**config.mk**
```make
export PLATFORM = asap7
export DESIGN_NAME = register_file_bypass
export DESIGN_NICKNAME = d
export VERILOG_FILES = /design/src/rtl/rf_pkg.sv /design/src/rtl/rf_scoreboard.sv /design/src/rtl/register_file_bypass.sv
export SDC_FILE = /design/constraint.sdc
export NUM_CORES = 2
export LEC_CHECK = 0
export ABC_AREA = 1
export BUFFER_PORTS_ARGS = -buffer_cell BUFx2_ASAP7_75t_R
export CORE_MARGIN = 2.5
export CORE_UTILIZATION = 45
export CORNER = TC
export DETAILED_ROUTE_END_ITERATION = 12
export PLACE_DENSITY_LB_ADDON = 0.15
export SLEW_MARGIN = 0
export SYNTH_ARGS = -nofsm -noshare
export SYNTH_HDL_FRONTEND = slang
export SYNTH_SLANG_ARGS = --single-unit
```
**constraint.sdc**
```tcl
# times in ps, capacitances in fF
create_clock -name i_clk -period 6640 [get_ports i_clk]
set_clock_uncertainty 20 [all_clocks]
set_input_delay 332 -clock i_clk [delete_from_list [all_inputs] [get_ports i_clk]]
set_output_delay 332 -clock i_clk [all_outputs]
set_load 5 [all_outputs]
```
**src/rtl/rf_pkg.sv**
```systemverilog
// Shared types and helpers for the bypassing integer register file.
//   XLEN_DEF   : default register width
//   rf_addr_w  : address width needed to index a register count
//   reg_addr_t : register address at the default register count
//   reg_data_t : register data at the default width
//   REG_ZERO   : address of the hardwired-zero register
package rf_pkg;

   localparam int XLEN_DEF     = 32;
   localparam int NUM_REGS_DEF = 32;

   function automatic int rf_addr_w(input int num_regs);
      return (num_regs > 1) ? $clog2(num_regs) : 1;
   endfunction

   localparam int ADDR_W_DEF = rf_addr_w(NUM_REGS_DEF);

   typedef logic [ADDR_W_DEF-1:0] reg_addr_t;
   typedef logic [XLEN_DEF-1:0]   reg_data_t;

   localparam reg_addr_t REG_ZERO = '0;

endpackage

```
**src/rtl/rf_scoreboard.sv**
```systemverilog
// Per-register pending-write counters used by decode for hazard detection.
//   i_clk, i_rst          : clock, async active-high reset
//   i_en, i_rd            : writeback strobe and destination (retires a pending write)
//   i_issue_en, i_issue_rd: decode issues a producer for i_issue_rd
//   i_rs_address          : read-port addresses to report busy status for
//   o_rs_busy             : per read port, register still has an outstanding producer
//   o_issue_ready         : counter of i_issue_rd has room for another producer
module rf_scoreboard
   import rf_pkg::*;
#(
   parameter  int NUM_REGS = 32,
   parameter  int NUM_READ = 2,
   parameter  int PEND_W   = 2,
   localparam int ADDR_W   = rf_addr_w(NUM_REGS)
) (
   input  logic                              i_clk,
   input  logic                              i_rst,
   input  logic                              i_en,
   input  logic [ADDR_W-1:0]                 i_rd,
   input  logic                              i_issue_en,
   input  logic [ADDR_W-1:0]                 i_issue_rd,
   input  logic [NUM_READ-1:0][ADDR_W-1:0]   i_rs_address,
   output logic [NUM_READ-1:0]               o_rs_busy,
   output logic                              o_issue_ready
);

   localparam logic [PEND_W-1:0] CNT_MAX = '1;

   logic [PEND_W-1:0]   r_cnt [NUM_REGS];
   logic [NUM_REGS-1:0] w_inc;
   logic [NUM_REGS-1:0] w_dec;
   logic                w_issue_valid;
   logic                w_wr_valid;
   logic                w_issue_fire;

   assign w_issue_valid = (i_issue_rd != ADDR_W'(REG_ZERO)) && (32'(i_issue_rd) < NUM_REGS);
   assign w_wr_valid    = i_en && (i_rd != ADDR_W'(REG_ZERO)) && (32'(i_rd) < NUM_REGS);

   // Ready looks only at the registered count: a retire in the same cycle is not credited.
   assign o_issue_ready = !w_issue_valid || (r_cnt[i_issue_rd] != CNT_MAX);
   assign w_issue_fire  = i_issue_en && w_issue_valid && o_issue_ready;

   always_comb begin
      w_inc = '0;
      w_dec = '0;
      for (int r = 1; r < NUM_REGS; r++) begin
         w_inc[r] = w_issue_fire && (32'(i_issue_rd) == r);
         w_dec[r] = w_wr_valid && (32'(i_rd) == r) && (r_cnt[r] != '0);
      end
   end

   always_ff @(posedge i_clk or posedge i_rst) begin
      if (i_rst) begin
         for (int r = 0; r < NUM_REGS; r++) begin
            r_cnt[r] <= '0;
         end
      end else begin
         for (int r = 1; r < NUM_REGS; r++) begin
            if (w_inc[r] && !w_dec[r]) begin
               r_cnt[r] <= r_cnt[r] + PEND_W'(1);
            end else if (w_dec[r] && !w_inc[r]) begin
               r_cnt[r] <= r_cnt[r] - PEND_W'(1);
            end
         end
      end
   end

   // A retiring write clears busy combinationally; a same-cycle issue does not raise it.
   always_comb begin
      o_rs_busy = '0;
      for (int p = 0; p < NUM_READ; p++) begin
         if ((i_rs_address[p] != ADDR_W'(REG_ZERO)) && (32'(i_rs_address[p]) < NUM_REGS)) begin
            o_rs_busy[p] = (r_cnt[i_rs_address[p]] - PEND_W'(w_dec[i_rs_address[p]])) != '0;
         end
      end
   end

endmodule

```
**src/rtl/register_file_bypass.sv**
```systemverilog
// Integer register file with N combinational read ports, same-cycle
// write-to-read bypass, x0 hardwired to zero and a pending-write scoreboard.
//   i_clk, i_rst           : clock, async active-high reset
//   i_en, i_rd             : writeback write enable and destination
//   i_register_file_data   : writeback data
//   i_rs_address           : read addresses, one per port
//   o_rs_data              : read data, combinational
//   o_rs_busy              : read register has an outstanding producer
//   i_issue_en, i_issue_rd : decode issues an instruction writing i_issue_rd
//   o_issue_ready          : pending counter of i_issue_rd not saturated
module register_file_bypass
   import rf_pkg::*;
#(
   parameter  int XLEN     = XLEN_DEF,
   parameter  int NUM_REGS = 32,
   parameter  int NUM_READ = 2,
   parameter  int PEND_W   = 2,
   localparam int ADDR_W   = rf_addr_w(NUM_REGS)
) (
   input  logic                              i_clk,
   input  logic                              i_rst,
   input  logic                              i_en,
   input  logic [ADDR_W-1:0]                 i_rd,
   input  logic [XLEN-1:0]                   i_register_file_data,
   input  logic [NUM_READ-1:0][ADDR_W-1:0]   i_rs_address,
   output logic [NUM_READ-1:0][XLEN-1:0]     o_rs_data,
   output logic [NUM_READ-1:0]               o_rs_busy,
   input  logic                              i_issue_en,
   input  logic [ADDR_W-1:0]                 i_issue_rd,
   output logic                              o_issue_ready
);

   logic [XLEN-1:0] r_regs [NUM_REGS];
   logic            w_wr_valid;

   assign w_wr_valid = i_en && (i_rd != ADDR_W'(REG_ZERO)) && (32'(i_rd) < NUM_REGS);

   always_ff @(posedge i_clk or posedge i_rst) begin
      if (i_rst) begin
         for (int r = 0; r < NUM_REGS; r++) begin
            r_regs[r] <= '0;
         end
      end else if (w_wr_valid) begin
         r_regs[i_rd] <= i_register_file_data;
      end
   end

   // x0 and out-of-range addresses read zero and never see the bypass.
   always_comb begin
      o_rs_data = '0;
      for (int p = 0; p < NUM_READ; p++) begin
         if ((i_rs_address[p] != ADDR_W'(REG_ZERO)) && (32'(i_rs_address[p]) < NUM_REGS)) begin
            if (i_en && (i_rd == i_rs_address[p])) begin
               o_rs_data[p] = i_register_file_data;
            end else begin
               o_rs_data[p] = r_regs[i_rs_address[p]];
            end
         end
      end
   end

   rf_scoreboard #(
      .NUM_REGS (NUM_REGS),
      .NUM_READ (NUM_READ),
      .PEND_W   (PEND_W)
   ) u_scoreboard (
      .i_clk         (i_clk),
      .i_rst         (i_rst),
      .i_en          (i_en),
      .i_rd          (i_rd),
      .i_issue_en    (i_issue_en),
      .i_issue_rd    (i_issue_rd),
      .i_rs_address  (i_rs_address),
      .o_rs_busy     (o_rs_busy),
      .o_issue_ready (o_issue_ready)
   );

endmodule

```
==> run_results.csv <==
group,metric,value,unit
synthesis,ys_seq_area_share,40.5,%
pwr,p_leak,695,nW
route,routed_wl,37.7,mm
synthesis,synth.distinct_cells,40,
global_routing,grt_max_degree,134,
route,top_layer,"M6",
sta,max_freq,0.700,GHz
global_routing,track_usage,16.1,%
sta,rsz0062_at_grt,"false",
setup_path,setup.worst_path.start_class,"primary input",
clock_tree,cts_resized,0,
cells_and_area,layout_commonest_cell,"AO21x1",
clock_tree,cts_tree,"built",
clock_tree,cts_hold_buf,0,
sta,min_period,1428,ps
route,wl_m2,11.7,mm
clock_tree,clockBufferDepth,3,
floorplanning,core,0.00217,mm2
setup_path,path_class,"primary input to output pin",
setup_path,required,6288,ps
route,drt_pass1_iterations,5,
clock_tree,path_clk_slew,16,ps
sta,tightest_slew,304,ps
floorplanning,fp-row-count,172,
floorplanning,start_util,45.4,%
route,wl_m4,6.78,mm
setup_path,r2r_start,"u_scoreboard.r_cnt[56]",
setup_path,cp_slowest_stage_delay,81,ps
placed_design,dpl.hpwl,20.6,mm
cells_and_area,final_cell_mix,"1632 x AO21x1, 1054 x DFFASRHQNx1, 1054 x TIEHIx1, 836 x NOR2x1, 800 x OA21x2",
sta,finalCritPeriodShare,21.5,%
clock_tree,clock_latency,103,ps
route,drtIter0Drc,2399,
sta,finalSetupTns,0,ps
sta,layout_setup_ws,5212,ps
clock_tree,cts_root_buf,"BUFx16f",
global_routing,grt_pass1_wl,50.6,mm
global_routing,overflow,0,
sta,setup_viol,0,
synthesis,syn-instance-count,7464,
floorplanning,die_x,51.8,um
route,wl_per_cell,4.38,um
sta,slew_headroom,5.14,%
clock_tree,clock_sinks,1054,
setup_path,end_kind,"output pin",
run_status,status,"finished, final reports clean",
floorplanning,die_h,51.8,um
synthesis,ys_warn_count,1,
setup_path,critPathLaunch,"i_rs_address[1]",
cells_and_area,n_antenna_cell,0,
route,final_antenna_net_count,0,
sta,final-hold-violation-count,0,
sta,maxSlewViolCount,0,
clock_tree,cts-htree-levels,2,
flow_run,cap_violations,0,
setup_path,arrival,1076,ps
synthesis,ys.flop_type,"DFFASRHQNx1",
setup_path,cp_slowest_cell,"AND2x2",
floorplanning,dieArea,0.00268,mm2
synthesis,avgSynthCellArea,0.132,um2
pwr,irDropWorstVdd,0.315,mV
placed_design,gp_congestion,0.601,
synthesis,netlist_area,985,um2
synthesis,ys_seq_elements,1054,
placed_design,place_worst_setup_slack,5260,ps
setup_path,worstPathCellList,"BUFx2 -> BUFx3 -> AND2x2 -> INVx4 -> BUFx16f -> BUFx3 -> OA21x2 -> OA211x2 -> OR3x1 -> AO21x1 -> AO21x1 -> AOI21x1 -> BUFx2",
placed_design,io_buffers,122,
global_routing,grt_pass1_vias,67600,
cells_and_area,syn_to_final_growth,6.46,%
setup_path,critPathMaxFanout,45,
hold_path,holdCritPathClass,"flop to flop",
route,route.vias.total,83900,
floorplanning,io_pins,123,
cells_and_area,fin_nets,8188,
pwr,p_per_area,595,mW/mm2
hold_path,worstHoldStart,"u_scoreboard.r_cnt[43]",
route,viasPerCell,9.74,
route,wl_m3,17.9,mm
cells_and_area,drive_gt1_share,19.8,%
synthesis,async_flop_share,100,%
clock_tree,cts_made_buffers,60,
route,drc,0,
clock_tree,post-cts-setup-buffers,0,
registers in the layout (all words and copies together), names as in the netlist:
name	count
r_regs	992
u_scoreboard.r_cnt	62
synth_stat cells, drive strengths merged, types with 17 or more instances:
library cell / instances / area share [%]
AND2: 72 / 0.65
AND3: 227 / 2.0
AO21: 1632 / 14
AO22: 60 / 0.80
AO221: 124 / 1.8
AO32: 20 / 0.24
AOI21: 203 / 2.4
AOI22: 106 / 1.6
AOI221: 42 / 0.87
BUF: 718 / 5.5
DFFASRHQN: 1054 / 41
INV: 631 / 2.8
NAND2: 293 / 2.6
NAND3: 17 / 0.28
NOR2: 841 / 7.5
OA21: 800 / 8.3
OA211: 185 / 2.2
OA22: 90 / 1.3
OAI21: 113 / 1.3
OAI22: 19 / 0.28
OR3: 129 / 1.1
XOR2: 36 / 0.59
worst max-delay path: cells and delay by family:
family,cells,cell delay [ps]
buf+inv,6,351
compound gates,5,155
simple gates,2,112
logic make-up (layout without fill, tap and decap cells):
| logic type | after synthesis | in the layout | share of synthesized area, % |
|---|---|---|---|
| DFF | 1054 | 1054 | 40.5 |
| other | 1 | 1054 | 0.00444 |
| buffers and inverters | 1349 | 1014 | 8.30 |
| and+or+nand+nor | 1606 | 1606 | 14.5 |
| xor gates and xnor gates | 49 | 49 | 0.805 |
| AOI/OAI and AO/OA | 3405 | 3405 | 35.8 |
path summary, 6_finish.rpt:
kind                       slack (ps)  cells past startpoint                endpoint
max reg2reg                      6097                     12  u_scoreboard.r_cnt[16]
min in group asynchronous         236                      2             r_regs[231]
min                                43                      1  u_scoreboard.r_cnt[43]
min reg2reg                        43                      1  u_scoreboard.r_cnt[43]
max                              5212                     13           o_rs_data[31]
max in group asynchronous        5814                      6             r_regs[725]
layer usage:
| layer | global-route usage (%) | vias to the layer above |
|---|---|---|
| M7 | 0 | - |
| M6 | 0 | 0 |
| M5 | 3.29 | 24 |
| M4 | 6.48 | 829 |
| M3 | 32.6 | 9194 |
| M2 | 36.6 | 47800 |
| M1 | - | 26000 |
through the flow:
step | cell area [um2] | utilization [%] | power [W] | instances | hold slack (ps)
2_1_floorplan | 1030 | - | 0.000426 | 8517 | 38.8
3_3_place_gp | 1010 | 46.8 | 0.000443 | 8499 | 42.3
3_5_place_dp | 1010 | 46.8 | 0.000445 | 8499 | 41.6
4_1_cts | 1050 | 48.3 | 0.000620 | 8611 | 42.3
5_1_grt | 1050 | 48.4 | 0.000638 | 8613 | 44.2
6_report | 1050 | 48.4 | 0.000625 | 8613 | 43.5
layout make-up:
class	instances	area, um2
timing repair buffer	271	24.7
fill	11200	1120
clock inverter	26	2.87
multi-input combinational	5060	504
clock buffer	86	30.6
tie	1054	46.1
tap	431	12.6
sequential	1054	400
inverter	631	28.6
where the power goes:
group | total (W) | switching (W) | internal [W]
Combinational | 0.000188 | 0.0000976 | 0.0000896
Sequential | 0.000259 | 0.0000391 | 0.000219
Clock | 0.000178 | 0.0000739 | 0.000104
(Power assumes the default switching activity.)
